$ cat config.mk
export PLATFORM = asap7
export DESIGN_NAME = nios_system_cpu_mul_seq
export DESIGN_NICKNAME = d
export VERILOG_FILES = /design/src/rtl/nios_system_cpu_mul_seq.sv
export SDC_FILE = /design/constraint.sdc
export NUM_CORES = 1
export LEC_CHECK = 0
export BUFFER_PORTS_ARGS = -buffer_cell BUFx3_ASAP7_75t_R
export CAP_MARGIN = 30
export CORE_MARGIN = 1
export CORE_UTILIZATION = 51
export CORNER = TC
export DETAILED_ROUTE_END_ITERATION = 10
export PLACE_DENSITY_LB_ADDON = 0.1
export RECOVER_POWER = 50
export SETUP_SLACK_MARGIN = 15.0
export SYNTH_ARGS = -nofsm -noshare
export SYNTH_HDL_FRONTEND = slang
export SYNTH_SLANG_ARGS = --single-unit
$ cat constraint.sdc
# times in ps, capacitances in fF
create_clock -name clk -period 710 [get_ports clk]
set_input_delay 142 -clock clk [delete_from_list [all_inputs] [get_ports clk]]
set_output_delay 142 -clock clk [all_outputs]
set_load 2 [all_outputs]
$ cat src/rtl/nios_system_cpu_mul_seq.sv
// Multiply sequencer feeding an external 32x32 multiply cell (low-word result,
// CELL_LATENCY cycles). MUL uses one full-width pass; MULXUU/MULXSU/MULXSS run
// four 16x16 passes plus a signed correction of the high word.
// Ports: clk/reset (sync, active-high), abort (flush), req_* request handshake,
// resp_* result handshake, mul_src1/2 -> cell, mul_cell_result <- cell.
module nios_system_cpu_mul_seq #(
  parameter int unsigned CELL_LATENCY = 1
) (
  input  logic        clk,
  input  logic        reset,
  input  logic        abort,
  input  logic        req_valid,
  output logic        req_ready,
  input  logic [1:0]  req_op,
  input  logic [31:0] req_src1,
  input  logic [31:0] req_src2,
  output logic        resp_valid,
  input  logic        resp_ready,
  output logic [31:0] resp_data,
  output logic [31:0] mul_src1,
  output logic [31:0] mul_src2,
  input  logic [31:0] mul_cell_result
);

  typedef enum logic [1:0] {S_IDLE, S_RUN, S_CORR, S_DONE} state_t;
  typedef enum logic [1:0] {OP_MUL, OP_MULXUU, OP_MULXSU, OP_MULXSS} op_t;

  localparam logic [2:0] LAT = 3'(CELL_LATENCY);

  state_t      state_q, state_d;
  op_t         op_q, op_d;
  logic [31:0] a_q, a_d;
  logic [31:0] b_q, b_d;
  logic [63:0] acc_q, acc_d;
  logic [1:0]  pass_q, pass_d;
  logic [2:0]  cnt_q, cnt_d;
  logic        resp_valid_q, resp_valid_d;
  logic [31:0] resp_data_q, resp_data_d;
  logic [31:0] src1_q, src1_d;
  logic [31:0] src2_q, src2_d;

  logic [63:0] r64;
  logic [63:0] term;
  logic [31:0] sub_a, sub_b, hi_corr;
  logic [63:0] next_ops;

  // Operand pair {src1, src2} for a given pass; MULX passes use zero-extended halves.
  function automatic logic [63:0] pass_ops(input op_t op, input logic [1:0] p,
                                           input logic [31:0] a, input logic [31:0] b);
    logic [31:0] s1, s2;
    if (op == OP_MUL) begin
      s1 = a;
      s2 = b;
    end else begin
      s1 = p[0] ? {16'h0000, a[31:16]} : {16'h0000, a[15:0]};
      s2 = p[1] ? {16'h0000, b[31:16]} : {16'h0000, b[15:0]};
    end
    return {s1, s2};
  endfunction

  assign req_ready  = (state_q == S_IDLE) && !abort;
  assign resp_valid = resp_valid_q;
  assign resp_data  = resp_data_q;
  assign mul_src1   = src1_q;
  assign mul_src2   = src2_q;

  always_comb begin
    r64 = {32'h0000_0000, mul_cell_result};
    case (pass_q)
      2'd0:    term = r64;
      2'd1,
      2'd2:    term = r64 << 16;
      default: term = r64 << 32;
    endcase
    // Unsigned high word corrected to signed: subtract B when A is negative
    // (SU and SS), subtract A when B is negative (SS only).
    sub_b   = (op_q[1] && a_q[31]) ? b_q : '0;
    sub_a   = ((op_q == OP_MULXSS) && b_q[31]) ? a_q : '0;
    hi_corr = acc_q[63:32] - sub_b - sub_a;
    next_ops = pass_ops(op_q, pass_q + 2'd1, a_q, b_q);
  end

  always_comb begin
    state_d      = state_q;
    op_d         = op_q;
    a_d          = a_q;
    b_d          = b_q;
    acc_d        = acc_q;
    pass_d       = pass_q;
    cnt_d        = cnt_q;
    resp_valid_d = resp_valid_q;
    resp_data_d  = resp_data_q;
    src1_d       = src1_q;
    src2_d       = src2_q;

    case (state_q)
      S_IDLE: begin
        src1_d = '0;
        src2_d = '0;
        if (req_valid && req_ready) begin
          op_d   = op_t'(req_op);
          a_d    = req_src1;
          b_d    = req_src2;
          acc_d  = '0;
          pass_d = '0;
          cnt_d  = '0;
          {src1_d, src2_d} = pass_ops(op_t'(req_op), 2'd0, req_src1, req_src2);
          state_d = S_RUN;
        end
      end
      S_RUN: begin
        if (cnt_q == LAT) begin
          cnt_d = '0;
          if (op_q == OP_MUL) begin
            acc_d        = r64;
            resp_data_d  = mul_cell_result;
            resp_valid_d = 1'b1;
            src1_d       = '0;
            src2_d       = '0;
            state_d      = S_DONE;
          end else begin
            acc_d = acc_q + term;
            if (pass_q == 2'd3) begin
              src1_d  = '0;
              src2_d  = '0;
              state_d = S_CORR;
            end else begin
              pass_d           = pass_q + 2'd1;
              {src1_d, src2_d} = next_ops;
            end
          end
        end else begin
          cnt_d = cnt_q + 3'd1;
        end
      end
      S_CORR: begin
        resp_data_d  = hi_corr;
        resp_valid_d = 1'b1;
        state_d      = S_DONE;
      end
      default: begin
        if (resp_ready) begin
          resp_valid_d = 1'b0;
          state_d      = S_IDLE;
        end
      end
    endcase

    if (abort) begin
      state_d      = S_IDLE;
      resp_valid_d = 1'b0;
      src1_d       = '0;
      src2_d       = '0;
    end
  end

  always_ff @(posedge clk) begin
    if (reset) begin
      state_q      <= S_IDLE;
      op_q         <= OP_MUL;
      a_q          <= '0;
      b_q          <= '0;
      acc_q        <= '0;
      pass_q       <= '0;
      cnt_q        <= '0;
      resp_valid_q <= 1'b0;
      resp_data_q  <= '0;
      src1_q       <= '0;
      src2_q       <= '0;
    end else begin
      state_q      <= state_d;
      op_q         <= op_d;
      a_q          <= a_d;
      b_q          <= b_d;
      acc_q        <= acc_d;
      pass_q       <= pass_d;
      cnt_q        <= cnt_d;
      resp_valid_q <= resp_valid_d;
      resp_data_q  <= resp_data_d;
      src1_q       <= src1_d;
      src2_q       <= src2_d;
    end
  end

endmodule

==> results.toml, run 1 <==
[outcome]
status = "complete, but fails checks"
violations = "capacitance limit, slew limit"

[logic_synthesis]
synthArstFlopShare_pct = 0
yosys.area.top_type = "DFFHQNx1"
syn_nets = 2584
yosysUniqueCellTypes = 47
synth.top_cell.area_share_pct = 22.57
synthFlopType = "DFFHQNx1"
synthCells = 2449
syn_avg_cell_area_um2 = 0.1234
yosys_warnings = 1
synth_seq_area_share_pct = 22.57
yosys_register_bits = 234
ys_top_cells_by_area = "DFFHQNx1 (23%), XNOR2x2 (7.0%), OA211x2 (6.0%)"
synth_area_um2 = 302.3

[grt]
grt_pass1_wl_mm = 13.05
overflow = 0
grt_pass1_vias = 21264
grt_start_max_net_pins = 118
grtUsageTotal_pct = 15.05

[routing]
wl_m4_mm = 1.129
drc_errors = 0
vias = 25002
vias_per_cell = 9.263
drt-m2-wl_mm = 3.333
wl_mm = 9.088
antenna_left = 0
wl_m3_mm = 4.376
wl_per_cell_um = 3.367
drt_iter0_drc = 774
drt-pass1-iter-count = 5

[pwr]
power_frac_clock_pct = 29.0
ir_worst_vdd_v = 0.001658
seqPwrFrac_pct = 39.2
p_switching_w = 0.0003604
power.density_nw_per_um2 = 3543
pwr-share-comb_pct = 31.7
leakage_nw = 310.9
swShare_pct = 31.91
internal_power_w = 0.0007685

[cells_and_area]
layout_common_cells = "DFFHQNx1 (232), INVx1 (204), AND2x2 (179)"
fin_util_pct = 54.58
area_growth_pct = 5.441
nNetsFinal = 2647
final_cells = 2699
post_route_cells_drive_above_1_share_pct = 41.73
n_antenna_cell = 0
final_common_cell = "DFFHQNx1"

[timing]
worst-slew-pin-transition_ps = 496.2
hold_viol = 0
fmax_mhz = 1527
min_period_ps = 655.0
period_share_pct = 92.25
setup_tns_ps = 0
fin_skew_ps = 11.05
fin_ws_ps = 55.04
rsz0062_at_grt = "no"
setup_viol = 0
slew_violations = 106
slew_headroom_pct = -55.08

[clocking]
insertion_delay_ps = 91
cts_root_buf = "BUFx8"
cts_setup_buffers = 0
cts.path.max_buffers = 3
cts_resized = 0
cts_hold_buf = 0
clkTransAtPathRegs_ps = 17
cts_max_level = 1
cts_buffers = 16
cts_sinks = 234
cts_tree = "done"

[placed_design]
routabilityCongestion = 0.6363
io_buffers = 200
dp_cells = 2672
hpwl_mm = 6.903
post-place-ws_ps = 72.15

[die]
num_rows = 89
dieHeight_um = 26.35
die_w_um = 26.35
num_io_pins = 201
core_area_um2 = 583.9
dieArea_um2 = 694.1
start_util_pct = 51.77

[min_path]
hp-class = "reg2reg"

[critical_path]
endpoint_kind = "flip-flop"
cp-start-kind = "flip-flop"
crit_type = "reg2reg"
crit_required_ps = 782
cp_max_fo = 12
worstPathArrival_ps = 726

[job]
maxCapViolations = 1
sequential cells by signal, summed over array words and instances (netlist names):
name	cells
a_q	32
acc_q	64
b_q	32
cnt_q	3
mul_src1	32
mul_src2	32
op_q	2
pass_q	2
resp_data	32
resp_valid	1
state_q	2
area by class of cell:
cell class                      instances  area [µm²]
Clock buffer                           21       5.468
Clock inverter                          6       1.371
Fill cell                            3138       265.2
Inverter                              207       9.127
Multi-Input combinational cell       1827       210.7
Sequential cell                       234       68.26
Tap cell                              178       5.190
Timing Repair Buffer                  226       18.60
Yosys cell counts (3+ instances only):
library cell,instances
AND2x2,179
AND2x4,3
AND3x1,102
AND4x1,40
AND5x1,5
AO211x2,7
AO21x1,176
AO221x1,81
AO22x1,69
AO31x2,12
AO32x1,51
AOI211x1,35
AOI21x1,24
AOI221x1,5
AOI22x1,8
BUFx12f,3
BUFx2,167
BUFx3,5
BUFx6f,5
DFFHQNx1,234
FAx1,32
INVx1,206
MAJx2,80
NAND2x1,161
NAND3x1,7
NOR2x1,48
NOR3x1,10
OA211x2,156
OA21x2,69
OA22x2,4
OA31x2,7
OAI21x1,65
OAI22x1,19
OR2x2,81
OR3x1,76
OR4x1,12
XNOR2x1,6
XNOR2x2,132
XOR2x2,57
per-layer routing:
metal	part of all wire [%]	up-vias	track usage (%)
M7	0	-	0
M3	48	2028	30.64
M4	12	206	4.290
M2	37	13962	35.46
M1	-	8806	-
M5	2.7	0	2.602
M6	0	0	0
worst max-delay path, cell delays in order (launching register included):
cell and delay (ps):
DFFHQNx1 69, OR3x1 65, OR2x2 40, FAx1 100
OR2x2 46, MAJx2 31, OA21x2 28, MAJx2 29
MAJx2 28, OA21x2 24, OA211x2 37, OA221x2 39
OR3x1 31, AND2x2 20, XOR2x2 33, AOI211x1 16
per-stage QoR:
stage	instance area (µm²)	power (W)	hold WS (ps)
after floorplan	302.3	0.0007485	56.70
after global placement	313.4	0.0008075	58.70
after detailed placement	313.4	0.0008084	58.89
after CTS	320.3	0.001127	59.67
after global routing	318.7	0.001153	61.59
final	318.7	0.001129	59.57
cell families (layout without fill, tap and decap cells):
| family | Yosys count | count (layout) | share of synthesized area (%) |
|---|---|---|---|
| AO/OA/AOI/OAI | 793 | 793 | 31.84 |
| adder cells (fa/ha/maj) | 112 | 112 | 5.634 |
| flip-flops | 234 | 234 | 22.57 |
| buffers and inverters | 388 | 460 | 7.722 |
| XOR/XNOR | 195 | 195 | 10.37 |
| AND/OR/NAND/NOR | 727 | 727 | 21.85 |
worst paths after layout:
kind / slack, ps / cells after the start / to / from
worst max-delay path: 55 / 15 / resp_data[24] / b_q[31]
worst min-delay path: 60 / 1 / acc_q[55] / acc_q[55]
worst max register to register: 55 / 15 / resp_data[24] / b_q[31]
worst min register to register: 60 / 1 / acc_q[55] / acc_q[55]
power by group through the flow:
stage | sequential [W] | combinational, W | clock [W]
after floorplan | 0.000448 | 0.000300 | 0
after global placement | 0.000456 | 0.000352 | 0
after detailed placement | 0.000456 | 0.000353 | 0
after CTS | 0.000443 | 0.000354 | 0.000330
after global routing | 0.000443 | 0.000369 | 0.000340
final | 0.000443 | 0.000358 | 0.000328
Power figures use the tool's default switching activity.
==> run 2, diff against run 1 <==
--- a/config.mk
+++ b/config.mk
@@ -8,7 +8,7 @@
 export BUFFER_PORTS_ARGS = -buffer_cell BUFx3_ASAP7_75t_R
 export CAP_MARGIN = 30
 export CORE_MARGIN = 1
-export CORE_UTILIZATION = 51
+export CORE_UTILIZATION = 35
 export CORNER = TC
 export DETAILED_ROUTE_END_ITERATION = 10
 export PLACE_DENSITY_LB_ADDON = 0.1
==> run 2 against run 1 <==
First-iteration DRC count is 9.8% lower. Combinational power about the same. Clock power increased by 8.8%. Worst hold slack about the same. Die area grew 42%. Total power rose by 2.5%. Critical path depth rose by 1. Global-route usage shrank 3.5 points. The run now ends clean. Register-to-register slack worse by 4 ps. Via count decreased by 1.2%. Sequential cell count unchanged.
==> results.toml, run 2 (synthesis gave the netlist of run 1 again) <==
[outcome]
status = "completed"

[critical_path]
rr_startpoint = "op_q[0]"
crit_required_ps = 776
cp-start-kind = "flip-flop"
ff2ff_setup_slack_ps = 51
crit_type = "reg2reg"
cp_max_fo = 28
endpoint_kind = "flip-flop"
reg2reg_depth = 16
r2r-end = "resp_data[28]"
worstPathArrival_ps = 725

[die]
num_rows = 108
dieArea_um2 = 985.2
dieHeight_um = 31.39
core_area_um2 = 855.0
num_io_pins = 201
die_w_um = 31.39
start_util_pct = 35.35

[timing]
slew_headroom_pct = 29.80
fmax_mhz = 1517
hold_viol = 0
fin_ws_ps = 50.70
setup_viol = 0
rsz0062_at_grt = "no"
worst-slew-pin-transition_ps = 224.7
period_share_pct = 92.86
fin_skew_ps = 10.82
setup_tns_ps = 0
slew_violations = 0
min_period_ps = 659.3

[clocking]
cts_tree = "done"
clkTransAtPathRegs_ps = 17
cts_setup_buffers = 0
cts_buffers = 17
cts_sinks = 234
insertion_delay_ps = 92
cts_hold_buf = 0
cts_resized = 0
cts_root_buf = "BUFx8"
cts.path.max_buffers = 3
cts_max_level = 1

[pwr]
leakage_nw = 311.8
power.density_nw_per_um2 = 3595
ir_worst_vdd_v = 0.001661

[cells_and_area]
layout_common_cells = "DFFHQNx1 (232), INVx1 (204), AND2x2 (179)"
n_antenna_cell = 0
fillCellCount = 4202
nNetsFinal = 2646
largest_register = "acc_q"
area_growth_pct = 6.468
largest_register_ffs = 64
fin_util_pct = 37.64
finalInstanceArea_um2 = 321.8
final_common_cell = "DFFHQNx1"
post_route_cells_drive_above_1_share_pct = 41.75

[routing]
vias_per_cell = 8.845
antenna_left = 0
drt_iter0_drc = 698
wl_per_cell_um = 3.562
vias = 24704
wl_mm = 9.948
drc_errors = 0
drt-pass1-iter-count = 4

[grt]
grtUsageTotal_pct = 11.58
grt_start_max_net_pins = 133
overflow = 0
grt_pass1_wl_mm = 13.99
grt_pass1_vias = 21515

[min_path]
hp-class = "reg2reg"
whs_path_depth = 1
worstHoldStart = "acc_q[37]"
holdPathEnd = "acc_q[37]"

[job]
maxCapViolations = 0

[placed_design]
post-place-ws_ps = 67.94
hpwl_mm = 7.549
routabilityCongestion = 0.6062
place_area_um2 = 315.9
io_buffers = 200
## run 2: changes by cell type in the layout (fill, tap and decap cells not counted), moves of 2 or more
| cell | delta |
|---|---|
| CKINVDCx6p67 | -2 |
| BUFx10 | +2 |
| CKINVDCx10 | +2 |
| BUFx2 | -3 |
## run 2: metal layers
layer	GRT usage, %	vias to the layer above	wire length, µm
M7	0	-	8
M4	3.180	178	887
M5	2.444	2	300
M2	27.64	14202	4067
M3	23.00	1513	4684
M1	-	8807	-
M6	0	2	0
## run 2: cell type report
type / count / area, µm² / area share [%]
Clock inverter: 7 / 1.283 / 0.3987
Tap cell: 271 / 7.902 / 2.455
Inverter: 207 / 9.127 / 2.836
Clock buffer: 23 / 6.036 / 1.876
Sequential cell: 234 / 68.26 / 21.21
Multi-Input combinational cell: 1827 / 210.7 / 65.47
Timing Repair Buffer: 224 / 18.52 / 5.753
## run 2: worst max-delay path by stage
stage             from       endpoint  slack [ps]  depth (start not counted)
2_1_floorplan  a_q[31]  resp_data[24]          93                         16
3_3_place_gp   op_q[0]  resp_data[24]          81                         16
3_5_place_dp   op_q[0]  resp_data[24]          68                         16
4_1_cts        b_q[31]  resp_data[28]          55                         16
5_1_grt        b_q[31]  resp_data[28]          26                         16
6_report       op_q[0]  resp_data[28]          51                         16
## run 2: metrics by stage
step,std cells,hold slack [ps],total power [W]
final,2793,59.58,0.001157
after global routing,2793,61.72,0.001189
after CTS,2793,59.00,0.001164
after detailed placement,2763,58.93,0.0008117
after global placement,2763,58.73,0.0008117
after floorplan,2449,56.70,0.0007485
## run 2: power by group
group | internal [W] | switching (W) | total (W) | leakage (nW)
Combinational | 0.000180 | 0.000177 | 0.000357 | 249
Clock | 0.000186 | 0.000171 | 0.000357 | 10.6
Sequential | 0.000420 | 0.0000231 | 0.000443 | 52.0
## run 2: worst max-delay path: stages (launching register included)
cell	delay, ps
DFFHQNx1	70
OR3x1	43
BUFx3	42
OR2x2	38
FAx1	83
XOR2x2	61
NAND2x1	16
OA21x2	28
MAJx2	29
MAJx2	28
OA21x2	24
OA211x2	38
OA221x2	39
OR3x1	31
AND3x1	19
XNOR2x2	26
AOI211x1	14
==> run 3, diff against run 2 <==
--- a/config.mk
+++ b/config.mk
@@ -7,6 +7,8 @@
 export LEC_CHECK = 0
 export BUFFER_PORTS_ARGS = -buffer_cell BUFx3_ASAP7_75t_R
 export CAP_MARGIN = 30
+export CELL_PAD_IN_SITES_DETAIL_PLACEMENT = 1
+export CELL_PAD_IN_SITES_GLOBAL_PLACEMENT = 1
 export CORE_MARGIN = 1
 export CORE_UTILIZATION = 35
 export CORNER = TC
==> run 3 against run 2 <==
First-iteration DRC count grew 11%. Total power grew 2.1%. Critical path depth is the same. Combinational power grew 1%. Highest routed layer is now M5. Sequential cell count is the same. Register-to-register slack gained 6 ps. Worst hold slack lost 0.25 ps. Routed wire length grew 5.0%. Non-clock buffer count grew 3. Maximum frequency grew 0.89%. Clock power grew 5%. Largest cell class unchanged.
==> results.toml, run 3 (synthesis gave the netlist of run 1 again) <==
[timing]
hold_viol = 0
worst-slew-pin-transition_ps = 318.4
period_share_pct = 92.04
setup_viol = 0
fmax_mhz = 1530
setup_tns_ps = 0
slew_violations = 0
slew_headroom_pct = 0.5137
fin_skew_ps = 10.22
fin_ws_ps = 56.49
rsz0062_at_grt = "no"
hold_slack_ps = 59.34
min_period_ps = 653.5

[clocking]
cts_buffers = 17
cts_hold_buf = 0
insertion_delay_ps = 93
cts_resized = 0
cts.path.max_buffers = 3
cts_sinks = 234
cts_setup_buffers = 0
cts_tree = "done"
clkTransAtPathRegs_ps = 17
cts_root_buf = "BUFx8"
cts_max_level = 1

[die]
num_io_pins = 201
core_area_um2 = 855.0
dieArea_um2 = 985.2
die_w_um = 31.39
dieHeight_um = 31.39
start_util_pct = 35.35
num_rows = 108

[critical_path]
cp_slowest_cell = "FAx1"
cp_max_fo = 28
crit_type = "reg2reg"
worstPathArrival_ps = 728
reg2reg_depth = 16
critPathTopFamily = "simple AND/OR/NAND/NOR gates"
cp-start-kind = "flip-flop"
crit_chain = "OR3x1, BUFx3, OR2x2, FAx1, XOR2x2, NAND2x1, OA21x2, MAJx2, MAJx2, OA21x2, OA211x2, OA221x2, OR3x1, AND2x2, XOR2x2, AOI211x1"
crit_required_ps = 785
cp_num_cells = 16
cpPeakStageDelay_ps = 82
path_buf_inv = 1
endpoint_kind = "flip-flop"

[routing]
drt-m2-wl_mm = 4.326
drc_errors = 0
top_layer = "M5"
vias = 24914
wl_mm = 10.45
wl_m4_um = 857
wl_per_cell_um = 3.736
antenna_left = 0
drt_iter0_drc = 777
wl_m3_mm = 4.951
drt-pass1-iter-count = 5
vias_per_cell = 8.911

[placed_design]
hpwl_mm = 7.944
routabilityCongestion = 0.6037
place_area_um2 = 316.1
io_buffers = 200
post-place-ws_ps = 69.45

[grt]
grt_pass1_wl_mm = 14.63
grt_pass1_vias = 22220
grtUsageTotal_pct = 12.15
grt_start_max_net_pins = 120
overflow = 0

[cells_and_area]
largest_register_ffs = 64
finalInstanceArea_um2 = 322.8
nNetsFinal = 2649
largest_register = "acc_q"
fillCellCount = 5100
fin_util_pct = 37.75
multi_input_area_um2 = 210.7
final_common_cell = "DFFHQNx1"
layout_common_cells = "DFFHQNx1 (232), INVx1 (204), AND2x2 (179)"
n_antenna_cell = 0
area_growth_pct = 6.782
seqCellArea_um2 = 68.26
post_route_cells_drive_above_1_share_pct = 41.82

[pwr]
leakage_nw = 312.5
ir_worst_vdd_v = 0.001789
power.density_nw_per_um2 = 3659

[outcome]
status = "completed"

[job]
maxCapViolations = 0

[min_path]
hp-class = "reg2reg"
whs_path_depth = 1
[run 3: cell count changes in the layout (fill, tap and decap cells not counted), moves of 2 or more]
cell          previous run  this run
INVx6                    2         0
BUFx10                   2         4
BUFx4f                   2         0
BUFx6f                   4         2
CKINVDCx5p33             0         2
BUFx2                  100       103
CKINVDCx10               2         0
CKINVDCx8                0         2
[run 3: path summary, 6_finish.rpt]
path,startpoint,to,slack (ps)
setup / recovery,b_q[31],resp_data[24],56
setup reg to reg,b_q[31],resp_data[24],56
hold / removal,acc_q[55],acc_q[55],59
hold reg to reg,acc_q[55],acc_q[55],59
[run 3: routing by layer]
metal / global-route usage, % / vias to the layer above
M6: 0 / 0
M3: 24.37 / 1421
M4: 2.909 / 163
M2: 29.29 / 14514
M7: 0 / -
M1: - / 8816
M5: 2.351 / 0
[run 3: layout make-up]
cell class	instances	share of cell area, %
clock buffer	23	2.037
clock inverter	7	0.4969
inverter	207	2.828
multi-input combinational	1827	65.28
sequential	234	21.15
tap	271	2.448
timing repair buffer	227	5.764
[run 3: through the flow]
step	instances	power, W
finish	2796	0.001181
global route	2796	0.001211
CTS	2796	0.001186
detailed placement	2766	0.0008161
global placement	2766	0.0008156
floorplan	2449	0.0007485
[run 3: power breakdown]
group,leakage (nW),total (W),switching [W],internal [W]
combinational,249,0.000361,0.000180,0.000181
clock,11.4,0.000376,0.000172,0.000204
sequential,52.0,0.000444,0.0000236,0.000420
[run 3: worst register-to-register path: stages, from the launching register on]
cell	delay, ps
DFFHQNx1	70
OR3x1	43
BUFx3	39
OR2x2	44
FAx1	82
XOR2x2	59
NAND2x1	16
OA21x2	28
MAJx2	29
MAJx2	28
OA21x2	24
OA211x2	40
OA221x2	39
OR3x1	30
AND2x2	20
XOR2x2	32
AOI211x1	16
